[src/rtl/pipeline_pkg.sv]
// Shared pipeline definitions: instruction width, bubble encoding and fetch FSM states.
package pipeline_pkg;

  localparam int unsigned InstrWidth = 32;

  // addi x0, x0, 0
  localparam logic [InstrWidth-1:0] NopInstrDefault = 32'h0000_0013;

  typedef enum logic [1:0] {
    StFetch = 2'd0,
    StWait  = 2'd1,
    StDrop  = 2'd2
  } fetch_state_e;

endpackage

[src/rtl/fetch_skid_buf.sv]
// One-entry {instr, pc, pc+4} holding buffer for a response that decode cannot take yet.
module fetch_skid_buf
  import pipeline_pkg::*;
(
  input  logic                  clk,
  input  logic                  reset,
  input  logic                  clear,
  input  logic                  load,
  input  logic                  drain,
  input  logic [InstrWidth-1:0] in_instr,
  input  logic [31:0]           in_pc,
  input  logic [31:0]           in_pc4,
  output logic                  full,
  output logic [InstrWidth-1:0] out_instr,
  output logic [31:0]           out_pc,
  output logic [31:0]           out_pc4
);

  logic                  full_q;
  logic [InstrWidth-1:0] instr_q;
  logic [31:0]           pc_q;
  logic [31:0]           pc4_q;

  // Load wins over drain so a same-cycle refill keeps the entry occupied.
  always_ff @(posedge clk or posedge reset) begin
    if (reset) begin
      full_q  <= 1'b0;
      instr_q <= '0;
      pc_q    <= '0;
      pc4_q   <= '0;
    end else if (clear) begin
      full_q <= 1'b0;
    end else if (load) begin
      full_q  <= 1'b1;
      instr_q <= in_instr;
      pc_q    <= in_pc;
      pc4_q   <= in_pc4;
    end else if (drain) begin
      full_q <= 1'b0;
    end
  end

  assign full      = full_q;
  assign out_instr = instr_q;
  assign out_pc    = pc_q;
  assign out_pc4   = pc4_q;

endmodule

[src/rtl/fetch_stage.sv]
// Instruction fetch stage: PC register, single-outstanding imem handshake, skid buffer
// and IF/ID pipeline register.
module fetch_stage
  import pipeline_pkg::*;
#(
  parameter logic [31:0]           RESET_PC  = 32'h0000_0000,
  parameter logic [InstrWidth-1:0] NOP_INSTR = NopInstrDefault
) (
  input  logic                  clk,
  input  logic                  reset,
  input  logic                  StallD,
  input  logic                  FlushD,
  input  logic                  PCSrcE,
  input  logic [31:0]           PCTargetE,
  output logic                  ImemReq,
  output logic [31:0]           ImemAddr,
  input  logic                  ImemReady,
  input  logic                  ImemRValid,
  input  logic [InstrWidth-1:0] ImemRData,
  output logic [InstrWidth-1:0] InstrD,
  output logic [31:0]           PCD1,
  output logic [31:0]           PCPlus4D1,
  output logic                  ValidD
);

  fetch_state_e          state_q, state_d;
  logic [31:0]           pcf_q, pcf_d;
  logic [31:0]           req_pc_q, req_pc_d;
  logic [31:0]           req_pc_plus4;
  logic [InstrWidth-1:0] instr_q, instr_d;
  logic [31:0]           pcd_q, pcd_d;
  logic [31:0]           pcp4d_q, pcp4d_d;
  logic                  valid_q, valid_d;

  logic                  take, resp, fire;
  logic                  skid_full, skid_full_next;
  logic                  skid_clear, skid_load, skid_drain;
  logic [InstrWidth-1:0] skid_instr;
  logic [31:0]           skid_pc, skid_pc4;

  assign req_pc_plus4 = req_pc_q + 32'd4;

  fetch_skid_buf u_skid (
    .clk      (clk),
    .reset    (reset),
    .clear    (skid_clear),
    .load     (skid_load),
    .drain    (skid_drain),
    .in_instr (ImemRData),
    .in_pc    (req_pc_q),
    .in_pc4   (req_pc_plus4),
    .full     (skid_full),
    .out_instr(skid_instr),
    .out_pc   (skid_pc),
    .out_pc4  (skid_pc4)
  );

  always_comb begin
    take       = !StallD && !FlushD;
    resp       = (state_q == StWait) && ImemRValid;
    skid_clear = PCSrcE;
    skid_drain = skid_full && take;
    skid_load  = resp && !PCSrcE && !(take && !skid_full);
    if (PCSrcE)          skid_full_next = 1'b0;
    else if (skid_load)  skid_full_next = 1'b1;
    else if (skid_drain) skid_full_next = 1'b0;
    else                 skid_full_next = skid_full;
    // Only request when the buffer will be free, so any response always has a home.
    ImemReq  = !reset && !PCSrcE && !skid_full_next && ((state_q == StFetch) || resp);
    ImemAddr = pcf_q;
    fire     = ImemReq && ImemReady;
  end

  always_comb begin
    state_d  = state_q;
    pcf_d    = pcf_q;
    req_pc_d = req_pc_q;
    if (fire) begin
      pcf_d    = pcf_q + 32'd4;
      req_pc_d = pcf_q;
    end
    unique case (state_q)
      StFetch: if (fire) state_d = StWait;
      StWait:  if (ImemRValid) state_d = fire ? StWait : StFetch;
      StDrop:  if (ImemRValid) state_d = StFetch;
      default: state_d = StFetch;
    endcase
    if (PCSrcE) begin
      pcf_d   = PCTargetE & 32'hFFFF_FFFC;
      state_d = ((state_q != StFetch) && !ImemRValid) ? StDrop : StFetch;
    end
  end

  always_comb begin
    instr_d = instr_q;
    pcd_d   = pcd_q;
    pcp4d_d = pcp4d_q;
    valid_d = valid_q;
    if (PCSrcE || FlushD || !StallD) begin
      instr_d = NOP_INSTR;
      pcd_d   = '0;
      pcp4d_d = '0;
      valid_d = 1'b0;
      if (!PCSrcE && !FlushD) begin
        if (skid_full) begin
          instr_d = skid_instr;
          pcd_d   = skid_pc;
          pcp4d_d = skid_pc4;
          valid_d = 1'b1;
        end else if (resp) begin
          instr_d = ImemRData;
          pcd_d   = req_pc_q;
          pcp4d_d = req_pc_plus4;
          valid_d = 1'b1;
        end
      end
    end
  end

  always_ff @(posedge clk or posedge reset) begin
    if (reset) begin
      state_q  <= StFetch;
      pcf_q    <= RESET_PC;
      req_pc_q <= '0;
      instr_q  <= NOP_INSTR;
      pcd_q    <= '0;
      pcp4d_q  <= '0;
      valid_q  <= 1'b0;
    end else begin
      state_q  <= state_d;
      pcf_q    <= pcf_d;
      req_pc_q <= req_pc_d;
      instr_q  <= instr_d;
      pcd_q    <= pcd_d;
      pcp4d_q  <= pcp4d_d;
      valid_q  <= valid_d;
    end
  end

  assign InstrD    = instr_q;
  assign PCD1      = pcd_q;
  assign PCPlus4D1 = pcp4d_q;
  assign ValidD    = valid_q;

endmodule
[config.mk]
export PLATFORM = asap7
export DESIGN_NAME = fetch_stage
export DESIGN_NICKNAME = d
export VERILOG_FILES = /design/src/rtl/pipeline_pkg.sv /design/src/rtl/fetch_skid_buf.sv /design/src/rtl/fetch_stage.sv
export SDC_FILE = /design/constraint.sdc
export NUM_CORES = 1
export LEC_CHECK = 0
export BUFFER_PORTS_ARGS = -buffer_cell BUFx4_ASAP7_75t_R
export CAP_MARGIN = 20
export CORE_ASPECT_RATIO = 0.75
export CORE_MARGIN = 1
export CORE_UTILIZATION = 45
export CORNER = BC
export DETAILED_ROUTE_END_ITERATION = 16
export PLACE_DENSITY_LB_ADDON = 0.05
export SLEW_MARGIN = 20
export SYNTH_ARGS = -nofsm -noshare
export SYNTH_HDL_FRONTEND = slang
export SYNTH_SLANG_ARGS = --single-unit
[constraint.sdc]
# times in ps, capacitances in fF
create_clock -name clk -period 680 [get_ports clk]
set_input_delay 34 -clock clk [delete_from_list [all_inputs] [get_ports clk]]
set_output_delay 34 -clock clk [all_outputs]
set_load 0.5 [all_outputs]
[asap7_excerpts/config.mk]
# Excerpt of asap7/config.mk
# A value set with ?= is a default, which the design's own settings replace.
export DONT_USE_CELLS          = *x1p*_ASAP7* *xp*_ASAP7*
export DONT_USE_CELLS          += SDF* ICG*
export IO_PLACER_H             ?= M4
export IO_PLACER_V             ?= M5
export MIN_ROUTING_LAYER       ?= M2
export MIN_CLK_ROUTING_LAYER   ?= M4
export MAX_ROUTING_LAYER       ?= M7
[asap7_excerpts/tech.lef]
# Excerpt of asap7/lef/asap7_tech_1x_201209.lef
LAYER M2
  TYPE ROUTING ;
  DIRECTION HORIZONTAL ;
  WIDTH 0.018 ;
  PITCH 0.045 0.036 ;
END M2
LAYER M3
  TYPE ROUTING ;
  DIRECTION VERTICAL ;
  PITCH 0.036 ;
  WIDTH 0.018 ;
END M3
LAYER M4
  TYPE ROUTING ;
  DIRECTION HORIZONTAL ;
  PITCH 0.048 ;
  WIDTH 0.024 ;
END M4
LAYER M5
  TYPE ROUTING ;
  DIRECTION VERTICAL ;
  PITCH 0.048 ;
  WIDTH 0.024 ;
END M5
LAYER M6
  TYPE ROUTING ;
  DIRECTION HORIZONTAL ;
  PITCH 0.064 ;
  WIDTH 0.032 ;
END M6
LAYER M7
  TYPE ROUTING ;
  DIRECTION VERTICAL ;
  PITCH 0.064 ;
  WIDTH 0.032 ;
  TYPE ROUTING ;
  DIRECTION VERTICAL ;
END M7
# Excerpt of asap7/lef/asap7sc7p5t_28_R_1x_220121a.lef
SITE asap7sc7p5t
  CLASS CORE ;
  SIZE 0.054 BY 0.270 ;
END asap7sc7p5t
[asap7_excerpts/setRC.tcl]
# Excerpt of asap7/setRC.tcl
# Resistance in kohm and capacitance in fF, per um of wire. Final timing uses extracted values instead.
set_layer_rc -layer M2 -resistance 4.62311E-02 -capacitance 1.84542E-01
set_layer_rc -layer M3 -resistance 3.63251E-02 -capacitance 1.53955E-01
set_layer_rc -layer M4 -resistance 2.03083E-02 -capacitance 1.89434E-01
set_layer_rc -layer M5 -resistance 1.93005E-02 -capacitance 1.71593E-01
set_layer_rc -layer M6 -resistance 1.18619E-02 -capacitance 1.76146E-01
set_layer_rc -layer M7 -resistance 1.25311E-02 -capacitance 1.47030E-01
set_wire_rc -signal -resistance 3.23151E-02 -capacitance 1.73323E-01
set_wire_rc -clock -resistance 5.13971E-02 -capacitance 1.44549E-01
[asap7_excerpts/cells.lib]
/* An excerpt, not the whole library; the values are those that the flow read. Cells: for some kinds
   of gate, the type with the most instances after synthesis of the first run. It also covers part
   of the worst setup path after synthesis of the first run. Delay tables are given for some arcs of
   that path, cut to the rows and columns near its slews and loads. The other tables are samples,
   cut to their first index points. All files have the units and conditions of the first. Other
   cells, attributes and tables are omitted. */
/* asap7/lib/NLDM/asap7sc7p5t_AO_RVT_FF_nldm_211120.lib.gz */
library (asap7sc7p5t_AO_RVT_FF_nldm_211120) {
  delay_model : table_lookup;
  capacitive_load_unit (1,ff);
  leakage_power_unit : "1pW";
  time_unit : "1ps";
  voltage_unit : "1V";
  nom_temperature : 0;
  nom_voltage : 0.77;
  operating_conditions (PVT_0P77V_0C) {
    process : 1;
    temperature : 0;
    voltage : 0.77;
  }
  cell (AO32x1_ASAP7_75t_R) {
    area : 0.11664;
    leakage_power () {
      value : 81.0493;
    }
    pin (Y) {
      direction : output;
      function : "(A1 * A2 * A3) + (B1 * B2)";
      max_capacitance : 46.08;
    }
    pin (A1) {
      direction : input;
      capacitance : 0.555933;
      rise_capacitance : 0.551033;
      fall_capacitance : 0.555933;
    }
    pin (A2) {
      direction : input;
      capacitance : 0.469737;
      rise_capacitance : 0.469737;
      fall_capacitance : 0.466388;
    }
    pin (A3) {
      direction : input;
      capacitance : 0.517448;
      rise_capacitance : 0.517448;
      fall_capacitance : 0.513832;
    }
    pin (B1) {
      direction : input;
      capacitance : 0.485909;
      rise_capacitance : 0.485159;
      fall_capacitance : 0.485909;
    }
    pin (B2) {
      direction : input;
      capacitance : 0.443089;
      rise_capacitance : 0.443089;
      fall_capacitance : 0.437955;
    }
  }
}
/* asap7/lib/NLDM/asap7sc7p5t_INVBUF_RVT_FF_nldm_220122.lib.gz */
library (asap7sc7p5t_INVBUF_RVT_FF_nldm_211120) {
  lu_table_template (delay_template_7x7_x1) {
    variable_1 : input_net_transition;
    variable_2 : total_output_net_capacitance;
  }
  cell (BUFx2_ASAP7_75t_R) {
    area : 0.0729;
    leakage_power () {
      value : 86.9786;
    }
    pin (Y) {
      direction : output;
      function : "A";
      max_capacitance : 92.16;
    }
    pin (A) {
      direction : input;
      capacitance : 0.577042;
      rise_capacitance : 0.577042;
      fall_capacitance : 0.576706;
    }
  }
  cell (INVx1_ASAP7_75t_R) {
    area : 0.04374;
    leakage_power () {
      value : 32.6162;
    }
    pin (Y) {
      direction : output;
      function : "!A";
      max_capacitance : 46.08;
      timing () {
        related_pin : "A";
        timing_sense : negative_unate;
        timing_type : combinational;
        cell_rise (delay_template_7x7_x1) {
          index_1 ("5, 10");
          index_2 ("23.04, 46.08");
          values ( \
            "63.8098, 124.057", \
            "65.3812, 125.717" \
          );
        }
      }
    }
    pin (A) {
      direction : input;
      capacitance : 0.683716;
      rise_capacitance : 0.683678;
      fall_capacitance : 0.683716;
    }
  }
}
/* asap7/lib/NLDM/asap7sc7p5t_SIMPLE_RVT_FF_nldm_211120.lib.gz */
library (asap7sc7p5t_SIMPLE_RVT_FF_nldm_250407) {
  lu_table_template (delay_template_7x7) {
    variable_1 : input_net_transition;
    variable_2 : total_output_net_capacitance;
  }
  cell (AND5x1_ASAP7_75t_R) {
    area : 0.11664;
    pin (Y) {
      direction : output;
      function : "(A * B * C * D * E)";
      max_capacitance : 368.64;
      timing () {
        related_pin : "C";
        timing_sense : positive_unate;
        timing_type : combinational;
        cell_rise (delay_template_7x7) {
          index_1 ("160, 320");
          index_2 ("5.76, 11.52");
          values ( \
            "57.4804, 73.706", \
            "65.9414, 82.4223" \
          );
        }
      }
    }
    pin (A) {
      direction : input;
      capacitance : 0.565781;
      rise_capacitance : 0.563914;
      fall_capacitance : 0.565781;
    }
    pin (B) {
      direction : input;
      capacitance : 0.521039;
      rise_capacitance : 0.521039;
      fall_capacitance : 0.510908;
    }
    pin (C) {
      direction : input;
      capacitance : 0.519626;
      rise_capacitance : 0.519626;
      fall_capacitance : 0.508592;
    }
    pin (D) {
      direction : input;
      capacitance : 0.519304;
      rise_capacitance : 0.519304;
      fall_capacitance : 0.507665;
    }
    pin (E) {
      direction : input;
      capacitance : 0.560405;
      rise_capacitance : 0.560405;
      fall_capacitance : 0.547897;
    }
  }
}
/* asap7/lib/NLDM/asap7sc7p5t_SEQ_RVT_FF_nldm_220123.lib */
library (asap7sc7p5t_SEQ_RVT_FF_nldm_220123) {
  power_lut_template (passive_power_template_7x1) {
    variable_1 : input_transition_time;
  }
  cell (DFFASRHQNx1_ASAP7_75t_R) {
    area : 0.37908;
    leakage_power () {
      value : 190.671;
    }
    pin (QN) {
      direction : output;
      function : "IQN";
      max_capacitance : 46.08;
    }
    pin (CLK) {
      direction : input;
      capacitance : 0.503152;
      rise_capacitance : 0.503152;
      fall_capacitance : 0.502958;
      internal_power () {
        when : "(!D * !RESETN * !SETN * !QN)";
        rise_power (passive_power_template_7x1) {
          index_1 ("5, 10, 20");
          values ( \
            "0.3345, 0.32966, 0.324972" \
          );
        }
      }
    }
    pin (D) {
      direction : input;
      capacitance : 0.623429;
      rise_capacitance : 0.623429;
      fall_capacitance : 0.620511;
    }
    pin (RESETN) {
      direction : input;
      capacitance : 0.802909;
      rise_capacitance : 0.802909;
      fall_capacitance : 0.800303;
    }
    pin (SETN) {
      direction : input;
      capacitance : 1.16446;
      rise_capacitance : 1.16211;
      fall_capacitance : 1.16446;
    }
    ff (IQN,IQNN) {
      clear : "!SETN";
      clocked_on : "CLK";
      next_state : "!D";
      preset : "!RESETN";
    }
  }
}
# Yosys cells after proc, flatten, opt, wreduce, memory -nomap -nowiden
# Cells that the tools add are included.
[totals] register_bits=260 latch_bits=0 mem_bits_rw=0 rom_bits=0 input_bits=71 output_inout_bits=130 elab_cells=71 mem_count=0
[classes] addsub=2 n_mul=0 div_mod_pow=0 order_cmp=0 n_eq_ne=5 shift=0 n_mux=24 bitwise=1 n_reduce_logical=28
[ops] op="2-to-1 mux 32 bit" count=11
[ops] op="adder 32 x 3 -> 32 bit, second input constant" count=2
[ops] op="logical AND 1 bit" count=12
[ops] op="2-to-1 mux 2 bit" count=5
[ops] op="inequality test 3 bit, second input constant" count=3
[ops] op="zero test 1 bit" count=8
[ops] op="2-to-1 mux 1 bit" count=7
[ops] op="one-hot mux 2 bit (3 select lines)" count=1
[ops] op="nonzero test 2 bit" count=2
[ops] op="logical OR 1 bit" count=3
[ops] op="AND reduction 3 bit" count=1
[ops] op="equality test 2 x 1 -> 1 bit, second input constant" count=1
[ops] op="equality test 2 bit, second input constant" count=1
[ops] op="zero test 2 bit" count=1
[ops] op="AND reduction 2 bit" count=1
[ops] op="NOT 1 bit" count=1

# Logic depth before layout (Yosys ltp)
# Gate-level depths: netlist of the first run.
[depth] depth_word=15 mapped_depth=10 depth_no_buf=6

# By module
# From an unflattened synthesis of the first run, not the netlist that was laid out.
[unflattened] cells_unflattened=1288 area_unflattened_um2=188.199
[by_module_without_submodules] mod="fetch_stage" n_inst=1 cells_each=865 area_per_inst_um2=125.607 seq_area_each_um2=60.274
[by_module_without_submodules] mod="fetch_skid_buf" n_inst=1 cells_each=423 area_per_inst_um2=62.592 seq_area_each_um2=36.771

# Least setup slack after synthesis of the first run
# Ideal clock, no wire load.
[synth_timing] path_type="input-to-output" startpoint="input port reset" endpoint="output port ImemReq" t_arrival_ps=655.6 t_required_ps=646.0 path_slack_ps=-9.6 path_stages=2 n_path_buf=0 cell_sequence="INVx1 -> AND5x1"
[synth_via] elab_chain_len=4
[synth_lines] item="from (decl)" line="fetch_stage.sv:10" rtl="input logic reset,"
[synth_lines] item="zero test 1 bit (no source line)"
[synth_lines] item="logical AND 1 bit (3 in series)" line="fetch_stage.sv:69" rtl="ImemReq = !reset && !PCSrcE && !skid_full_next && ((state_q == StFetch) || resp);"
[synth_lines] item="to (decl)" line="fetch_stage.sv:15" rtl="output logic ImemReq,"
# Every way passes these cells.

# Final worst setup path of the first run
[layout_timing] startpoint="register u_skid.full_q, in the netlist u_skid.full" endpoint="register pcp4d_q[25], in the netlist PCPlus4D1[25]"
[layout_via] elab_chain_len=2
[layout_lines] item="from (decl)" line="fetch_skid_buf.sv:19" rtl="logic full_q;"
[layout_lines] item="from (signal assigned)" line="fetch_skid_buf.sv:27" rtl="full_q <= 1'b0;"
[layout_lines] item="from (signal assigned)" line="fetch_skid_buf.sv:32" rtl="full_q <= 1'b0;"
[layout_lines] item="from (signal assigned)" line="fetch_skid_buf.sv:34" rtl="full_q <= 1'b1;"
[layout_lines] item="2-to-1 mux 32 bit" line="fetch_stage.sv:105" rtl="if (skid_full) begin"
[layout_lines] item="2-to-1 mux 32 bit" line="fetch_stage.sv:104" rtl="if (!PCSrcE && !FlushD) begin"
[layout_lines] item="to (signal assigned)" line="fetch_stage.sv:135" rtl="pcp4d_q <= pcp4d_d;"
[layout_lines] item="to (decl)" line="fetch_stage.sv:32" rtl="logic [31:0] pcp4d_q, pcp4d_d;"
# Every way passes these cells.
# A chain may end at the register's enable or synchronous reset.

# Use of the excerpt's cells after synthesis of the first run
[synth_cells_by_type] cell="DFFASRHQNx1" count=248 area_um2=94.012
[synth_cells_by_type] cell="INVx1" count=186 area_um2=8.136
[synth_cells_by_type] cell="BUFx2" count=95 area_um2=6.926
[synth_cells_by_type] cell="AO32x1" count=84 area_um2=9.798
[synth_cells_by_type] cell="AND5x1" count=2 area_um2=0.233
[synth_cells_by_type] cell="types not in the excerpt (35)" count=588 area_um2=62.825
[synth_cells_by_type] cell="total" count=1203 area_um2=181.929

# Cell delays on the worst setup path before layout of the first run
# Ideal clock, no wire load.
[synth_launch] path_type="input-to-output" input_arrival_ps=34.0
[synth_arcs] cell="INVx1" arc="A to Y" edge_in_out="fall to rise" in_slew_ps=0.0 fanout=249 load_cap_fF=200.72 cell_delay_ps=526.2 t_out_ps=560.2
[synth_arcs] cell="AND5x1" arc="C to Y" edge_in_out="rise to rise" in_slew_ps=1186.8 fanout=1 load_cap_fF=0.50 cell_delay_ps=95.5 t_out_ps=655.6
[synth_path_end] t_arrival_ps=655.6 t_required_ps=646.0 path_slack_ps=-9.6

==> results.toml, run 1 <==
[logic_synthesis]
netlist_area_um2 = 182
synth-simple-area-share = 0.127
synth_flop_cell = "DFFASRHQNx1"
post_synth_num_cell_types = 40
syn_inst = 1203
synthesis.yosys.warnings = 1
proportion_of_register_bits_with_asynchronous_set_or_reset_after_synthesis = 1.00
ys_seq_area_frac = 0.517
ys_ff_latch = 248
synth_compound_area_frac = 0.237
average_cell_area_after_synthesis_um2 = 0.151
synth_xor_xnor_area_share = 0.0266
synth_comb_area_leader = "compound AO/OA/AOI/OAI gates"
post_synth_fa_ha_maj_area_fraction = 0.00144

[detailed_routing]
drcViolationCount = 0
detail_route.wirelength_um = 4300
wl_m2_um = 1820
detail_route.first_pass.iterations = 4
route.m3.wl_um = 1960
detailroute.wirelength.m4_um = 380
wl_per_cell_um = 2.42
drt-vias-per-instance = 7.49
ant_nets = 0
drtIter0Drc = 431
vias = 13282

[setup_path]
critical_setup_path_kind = "register to register"
crit_path_end_kind = "register"
reg2reg_depth = 5
worstPathMaxFanout = 44
cp_data_required_time_ps = 740
crit_path_start_kind = "register"
critical_path.endpoint = "PCPlus4D1[25]"
startpoint = "u_skid.full"
reg2reg_slack_ps = 293
worstPathArrival_ps = 447
worst_path_max_delay_cell = "NAND2x2"
worstPathCellList = "BUFx3, NAND2x2, OA21x2, AOI211x1, AO21x2"
critical_path.reg2reg.startpoint = "u_skid.full"
critical_path.reg2reg.endpoint = "PCPlus4D1[25]"
critPathMaxStageDelay_ps = 122

[timing]
slew_headroom = 0.280
final_period_minus_worst_setup_slack_ps = 387
worst_hold_slack_ps = 2.34
tns_ps = 0
grt_setup_unrepaired = "false"
worst_pin_slew_ps = 231
drv_slew = 0
fmaxAchievable_mhz = 2580
finalSetupViolCount = 0
timing_hold_violations_final = 0
clock_skew_ps = 6.43
timing.final.crit_share = 0.569

[floorplanning]
fp.coreArea_um2 = 400
placement_rows = 64
die_area_um2 = 490
dieWidth_um = 25.2
floorplan.die.height_um = 19.4
num_io_pins = 201
initial_utilization = 0.454

[placement]
hpwl_um = 2820
place_congestion = 0.555
placement.io_buffers = 192

[cells_and_area]
filler_cell_count = 2134
layout.area.seq_um2 = 94.0
final_nets = 1708
antenna_cells_inserted = 0
multi_input_area_um2 = 71.5
share_of_final_layout_standard_cells_stronger_than_drive_strength_1 = 0.306
layout-area-overhead-vs-synth_pct = 21.0

[cts]
clkSinkCount = 248
cts_tree = "built"
post_cts_setup_driven_buffer_insertion_count = 0
cts_max_path_buffers = 3
clock-root-buffer = "BUFx8"
cts-buffers-inserted = 15
h-tree-depth = 1
clkTransAtPathRegs_ps = 15
insertion_delay_ps = 66

[power]
total_leakage_power_nw = 108
ir_drop_uv = 2510
p_per_area_nw_per_um2 = 6440

[grt]
grt_overflow_total = 0
use_m3 = 0.188
first_pass_grt_wire_length_um = 6530
groute.layer.m2.usage = 0.280
groute.usage.overall = 0.104
grt_start_max_net_pins = 100
grt.m4_usage = 0.0232
grt_busiest_layer = "M2"
first_global_vias = 11561

[job]
drv.max_cap_violation_count = 0

[hold_path]
hold_path_class = "input port to register"
holdCritStartpoint = "ImemRData[0]"

[status]
run_status = "completed"
[area by class of cell]
type,count,area share
inverters,186,0.0373
multi-input cells,661,0.325
clock buffers,21,0.0240
flip-flops and latches,248,0.427
tie cells,254,0.0505
repair buffers,271,0.117
clock inverters,4,0.00272
well taps,128,0.0170
[how the worst min path moves through the flow]
stage / to / slack (ps) / cells past startpoint
global placement: InstrD[4] / 38 / 1
detailed placement: InstrD[1] / 39 / 1
floorplan: InstrD[31] / 37 / 2
global route: u_skid.out_instr[7] / 0.2 / 3
CTS: u_skid.out_instr[7] / 0.2 / 3
finish: InstrD[0] / 2 / 4
[synth_stat cells (all sizes together) (3+ instances only)]
cell type	number	area (µm²)
DFFASRHQN	248	94.0
INV	186	8.14
BUF	106	8.30
AO32	84	9.80
AO21	73	6.40
OA21	69	7.04
NAND2	56	4.90
AND2	52	4.55
OR2	40	3.50
AO22	39	5.12
AOI21	38	4.43
OAI22	34	4.96
OR3	34	2.99
NOR2	29	2.54
OR4	18	1.84
XNOR2	17	2.76
OAI21	15	1.75
XOR2	13	2.08
OR5	9	1.05
OA222	8	1.40
AND4	7	0.714
AND3	6	0.525
AO221	5	0.729
AOI22	4	0.583
AOI211	3	0.525
[cell usage in the layout, fill, tap and decap left out, drive strengths merged]
cell type / n
MAJ: 2
NOR3: 2
OR4: 18
OAI21: 15
OR5: 9
NAND2: 56
OA21: 69
BUF: 292
AND4: 7
AO32: 84
AOI21: 38
AO21: 73
AND5: 2
NOR2: 29
TIELO: 6
DFFASRHQN: 248
AO221: 5
AND3: 6
OR2: 40
XNOR2: 17
AOI211: 3
AND2: 52
CKINVDC: 1
OA222: 8
AO211: 1
AO222: 1
TIEHI: 248
XOR2: 13
OR3: 34
OAI22: 34
AOI22: 4
AO22: 39
INV: 189
[state kept, by name (all words and copies together), names as in the netlist]
signal            flops
ValidD                1
u_skid.out_pc4       30
u_skid.out_instr     32
PCD1                 30
u_skid.out_pc        30
u_skid.full           1
state_q               2
req_pc_q             30
ImemAddr             30
PCPlus4D1            30
InstrD               32
[cell families (layout without fill, tap and decap cells)]
family                   after synthesis  count (layout)
adder cells (fa/ha/maj)                2               2
flip-flops                           248             248
XOR/XNOR                              30              30
AO/OA/AOI/OAI                        374             374
other                                  2             254
AND/OR/NAND/NOR                      255             255
buffers and inverters                292             482
[timing repair]
item	4_1_cts	5_1_grt
setup endpoints to repair	0	0
endpoints found under the hold margin	70	1
gates resized for setup	0	0
hold buffers	70	1
[critical path, delay by kind of cell, from the launching register on]
kind / cells / cell delay (ps)
simple gates: 1 / 122
flops: 1 / 90
compound gates: 3 / 66
buf+inv: 1 / 54
[metal layers]
metal  up-vias  share of wire
M4         164          0.088
M2        7608           0.42
M1        4718              -
M3         792           0.46
M7           -              0
M5           0          0.031
M6           0              0
[through the flow]
step	setup WS [ps]	utilization	instances	total power, mW	instance area (µm²)
final	293	0.550	1773	1.42	220
after global routing	289	0.550	1773	1.46	220
after CTS	325	0.550	1772	1.42	220
after detailed placement	331	0.522	1677	0.999	209
after global placement	338	0.522	1677	0.995	209
after floorplan	281	-	1455	0.942	193
[report_power, final]
part	total (mW)	internal, mW	switching [mW]
sequential	0.677	0.572	0.104
combinational	0.323	0.177	0.146
clock	0.418	0.219	0.199
No activity file was read; power rests on OpenSTA's default activity.
==> inputs of run 2 (changes only) <==
==> constraint.sdc (replaced) <==
# times in ps, capacitances in fF
create_clock -name clk -period 350 [get_ports clk]
set_input_delay 17.5 -clock clk [delete_from_list [all_inputs] [get_ports clk]]
set_output_delay 17.5 -clock clk [all_outputs]
set_load 0.5 [all_outputs]
==> results.toml, run 2 (synthesized netlist as in run 1, its figures left out) <==
[status]
run_status = "completed"

[timing]
finalSetupViolCount = 0
timing_hold_violations_final = 0
timing.final.crit_share = 0.856
fmaxAchievable_mhz = 3340
drv_slew = 0
grt_setup_unrepaired = "false"
worst_pin_slew_ps = 198
worst_hold_slack_ps = 2.63
clock_skew_ps = 9.38
slew_headroom = 0.381
final_period_minus_worst_setup_slack_ps = 300
tns_ps = 0

[cts]
clock-root-buffer = "BUFx8"
clkTransAtPathRegs_ps = 17
cells_resized_by_post_cts_repair = 0
cts_tree = "built"
cts-buffers-inserted = 15
clkSinkCount = 248
insertion_delay_ps = 69
h-tree-depth = 1
cts_max_path_buffers = 3

[placement]
hpwl_um = 2930
placement.io_buffers = 192
numPlacedInstances = 1693
place_congestion = 0.574
dpl-instance-area_um2 = 211

[power]
internal-power_mw = 1.92
pwr-share-comb = 0.241
p_sw_mw = 0.891
p_per_area_nw_per_um2 = 12300
power.share.switching = 0.317
ir_drop_uv = 5490
total_leakage_power_nw = 115
pwr-share-clk = 0.294
seq_power_share = 0.465
total_power_mw = 2.81

[grt]
groute.usage.overall = 0.106
grt_overflow_total = 0
first_pass_grt_wire_length_um = 6720
first_global_vias = 12322
grt_start_max_net_pins = 84

[detailed_routing]
drt-vias-per-instance = 7.34
drcViolationCount = 0
route.m3.wl_um = 2010
wl_m2_um = 1800
detailroute.wirelength.m4_um = 417
detail_route.first_pass.iterations = 4
ant_nets = 0
detail_route.wirelength_um = 4360
drtIter0Drc = 399
wl_per_cell_um = 2.32
vias = 13785

[setup_path]
cp_data_required_time_ps = 398
critical_path.reg2reg.startpoint = "req_pc_q[4]"
critical_path.most_common_cell = "OR3x1"
critical_path.reg2reg.endpoint = "PCPlus4D1[22]"
worstPathCellList = "OR5x1, OR3x1, OR3x1, OR2x2, XOR2x2, AO21x1"
reg2reg_depth = 6
worst_path_max_delay_cell = "OR3x1"
critical_setup_path_kind = "register to register"
crit_path_end_kind = "register"
critPathMaxStageDelay_ps = 65
reg2reg_slack_ps = 50
worstPathMaxFanout = 18
worstPathArrival_ps = 347
crit_path_start_kind = "register"

[hold_path]
hold_path_class = "input port to register"
holdCritStartpoint = "PCTargetE[12]"
hold_path_end = "ImemAddr[12]"
hold-path-cell-count = 5

[floorplanning]
fp.coreArea_um2 = 400
floorplan.die.height_um = 19.4
dieWidth_um = 25.2
initial_utilization = 0.454
die_area_um2 = 490
placement_rows = 64
num_io_pins = 201

[cells_and_area]
share_of_final_layout_standard_cells_stronger_than_drive_strength_1 = 0.348
final_nets = 1815
final-instance-count-excl-fill = 1879
antenna_cells_inserted = 0
layout-area-overhead-vs-synth_pct = 25.6
filler_cell_count = 2182
final_cell_mix = "248 x DFFASRHQNx1, 248 x TIEHIx1, 192 x BUFx4"
fin_area_um2 = 228

[job]
drv.max_cap_violation_count = 0
## run 2: cell types whose count changed in the layout (fill, tap and decap cells not counted)
cell	change
BUFx3	+12
BUFx12	+2
BUFx8	-2
INVx8	+1
BUFx2	+90
CKINVDCx10	+1
BUFx6f	+4
CKINVDCx8	-1
INVx5	-2
INVx3	+1
## run 2: how the worst max path moves through the flow
stage                     start                 end  slack, ps  depth (start not counted)
finish              req_pc_q[4]       PCPlus4D1[22]         50                          6
CTS                 req_pc_q[4]  u_skid.out_pc4[22]         60                          6
detailed placement  req_pc_q[4]       PCPlus4D1[22]         66                          6
global placement    req_pc_q[4]       PCPlus4D1[22]         67                          6
floorplan                 reset             ImemReq         82                          2
global route        req_pc_q[4]       PCPlus4D1[22]         46                          6
## run 2: metal layers
metal / share of wire / track usage / vias up
M1: - / - / 4933
M2: 0.41 / 0.278 / 7831
M3: 0.46 / 0.198 / 854
M4: 0.096 / 0.0267 / 167
M5: 0.030 / 0.0188 / 0
M6: 0 / 0 / 0
M7: 0 / 0 / -
## run 2: power by group through the flow
| stage | sequential, mW | combinational (mW) | clock, mW |
|---|---|---|---|
| after floorplan | 1.28 | 0.545 | 0 |
| after global placement | 1.32 | 0.618 | 0 |
| after detailed placement | 1.33 | 0.623 | 0 |
| after CTS | 1.31 | 0.675 | 0.836 |
| after global routing | 1.32 | 0.713 | 0.867 |
| final | 1.31 | 0.678 | 0.828 |
## run 2: what timing repair did
action | in CTS | in global routing
setup buffers | 0 | 0
hold buffers | 157 | 5
endpoints found under the hold margin | 166 | 5
## run 2: layout make-up
class / count / area, µm² / share of cell area
multi-input cells: 661 / 71.5 / 0.313
repair buffers: 378 / 33.9 / 0.148
clock inverters: 4 / 0.642 / 0.00281
well taps: 128 / 3.73 / 0.0163
inverters: 186 / 8.21 / 0.0359
clock buffers: 20 / 5.32 / 0.0233
tie cells: 254 / 11.1 / 0.0486
flip-flops and latches: 248 / 94.0 / 0.412
## run 2: stage by stage
stage	setup WS [ps]	utilization
floorplan	81.8	-
CTS	59.9	0.570
detailed placement	65.7	0.526
global route	45.8	0.571
finish	50.5	0.571
global placement	67.2	0.526
## run 2: critical path: cells and delay by family, from the launching register on
| kind | cells | cell delay (ps) |
|---|---|---|
| AO/OA/AOI/OAI | 1 | 14 |
| XOR/XNOR | 1 | 25 |
| flip-flops | 1 | 61 |
| AND/OR/NAND/NOR | 4 | 173 |
==> inputs of run 3 (changes only) <==
--- a/config.mk
+++ b/config.mk
@@ -12,6 +12,7 @@
 export CORE_UTILIZATION = 45
 export CORNER = BC
 export DETAILED_ROUTE_END_ITERATION = 16
+export MAX_ROUTING_LAYER = M5
 export PLACE_DENSITY_LB_ADDON = 0.05
 export SLEW_MARGIN = 20
 export SYNTH_ARGS = -nofsm -noshare
==> results.toml, run 3 (synthesized netlist as in run 1, its figures left out) <==
[cells_and_area]
filler_cell_count = 2191
fin_area_um2 = 228
final_nets = 1807
layout-area-overhead-vs-synth_pct = 25.1
final_cell_mix = "248 x DFFASRHQNx1, 248 x TIEHIx1, 192 x BUFx4"
share_of_final_layout_standard_cells_stronger_than_drive_strength_1 = 0.345
antenna_cells_inserted = 0

[detailed_routing]
detail_route.wirelength_um = 4350
detail_route.first_pass.iterations = 4
ant_nets = 0
drtIter0Drc = 421
wl_per_cell_um = 2.33
vias = 13555
drt-vias-per-instance = 7.25
drcViolationCount = 0

[floorplanning]
die_area_um2 = 490
num_io_pins = 201
fp.coreArea_um2 = 400
initial_utilization = 0.454
placement_rows = 64
dieWidth_um = 25.2
floorplan.die.height_um = 19.4

[cts]
clkSinkCount = 248
h-tree-depth = 1
cts_tree = "built"
clkTransAtPathRegs_ps = 14
clock-root-buffer = "BUFx8"
insertion_delay_ps = 65
cts-buffers-inserted = 15
cts_max_path_buffers = 3

[timing]
fmaxAchievable_mhz = 3420
slew_headroom = 0.332
tns_ps = 0
timing_hold_violations_final = 0
finalSetupViolCount = 0
worst_pin_slew_ps = 214
timing.final.crit_share = 0.836
grt_setup_unrepaired = "false"
final_period_minus_worst_setup_slack_ps = 293
drv_slew = 0
clock_skew_ps = 6.96

[grt]
grt_overflow_total = 0
grt_start_max_net_pins = 85
first_pass_grt_wire_length_um = 6690
first_global_vias = 12114
groute.usage.overall = 0.137

[power]
ir_drop_uv = 4460
p_per_area_nw_per_um2 = 12300
total_leakage_power_nw = 114

[setup_path]
cp_data_required_time_ps = 396
crit_path_start_kind = "register"
reg2reg_depth = 6
reg2reg_slack_ps = 57
worstPathMaxFanout = 18
critical_path.reg2reg.endpoint = "PCPlus4D1[22]"
critical_path.reg2reg.startpoint = "req_pc_q[5]"
critical_setup_path_kind = "register to register"
crit_path_end_kind = "register"
worstPathArrival_ps = 338

[placement]
dpl-instance-area_um2 = 211
place_congestion = 0.615
placement.io_buffers = 192
hpwl_um = 2920

[hold_path]
hold_path_class = "input port to register"
hold-path-cell-count = 3
hold_path_end = "ImemAddr[25]"
holdCritStartpoint = "PCSrcE"

[job]
drv.max_cap_violation_count = 0

[status]
run_status = "completed"
[run 3: cell count changes in the layout (fill, tap and decap cells not counted)]
cell,delta
INVx8,-1
CKINVDCx10,-1
BUFx6f,-1
INVx3,-2
BUFx2,-6
CKINVDCx11,+1
[run 3: stage by stage]
stage	setup slack (ps)	cells	hold WS [ps]	power, mW	util
final	57.3	1869	3.61	2.79	0.569
after global routing	47.8	1869	0.0347	2.88	0.569
after CTS	59.4	1869	0.572	2.80	0.569
after detailed placement	65.5	1692	38.6	1.95	0.526
after global placement	66.9	1692	38.4	1.94	0.526
after floorplan	81.8	1455	20.6	1.83	-
[run 3: critical path, stage by stage (launching register included)]
cell	delay, ps
DFFASRHQNx1	60
OR5x1	50
OR3x1	64
OR3x1	39
OR2x2	20
XOR2x2	25
AO21x1	14
[run 3: cell type report]
type / instances / area (µm²) / share of cell area
flip-flops and latches: 248 / 94.0 / 0.413
multi-input cells: 661 / 71.5 / 0.314
repair buffers: 370 / 33.3 / 0.146
tie cells: 254 / 11.1 / 0.0488
inverters: 186 / 8.21 / 0.0361
clock buffers: 21 / 5.39 / 0.0237
well taps: 128 / 3.73 / 0.0164
clock inverters: 1 / 0.379 / 0.00167
[run 3: where the power goes]
group	total, mW	internal, mW	switching [mW]
Clock	0.811	0.434	0.378
Sequential	1.31	1.11	0.199
Combinational	0.670	0.371	0.299
Total	2.79	1.92	0.876
[run 3: worst max-delay path by stage]
| stage | from | end | slack [ps] |
|---|---|---|---|
| CTS | req_pc_q[5] | u_skid.out_pc4[22] | 59 |
| floorplan | reset | ImemReq | 82 |
| global route | req_pc_q[4] | PCPlus4D1[22] | 48 |
| finish | req_pc_q[5] | PCPlus4D1[22] | 57 |
| detailed placement | req_pc_q[4] | u_skid.out_pc4[22] | 66 |
| global placement | req_pc_q[5] | PCPlus4D1[22] | 67 |
[run 3: repair_timing]
item                                    CTS  global route
endpoints found under the setup margin    0             0
setup buffers                             0             0
endpoints found under the hold margin   159             0
resized for setup                         0             0
hold buffers                            155             0
[run 3: layer usage]
layer  share of wire  routed length [µm]  GRT usage  vias up
M1                 -                   -          -     4913
M4             0.087                 378     0.0191      154
M2              0.43                1850      0.283     7675
M7                 0                   0          -        -
M6                 0                   0          -        0
M3              0.46                1990      0.196      813
M5             0.030                 131     0.0193        0
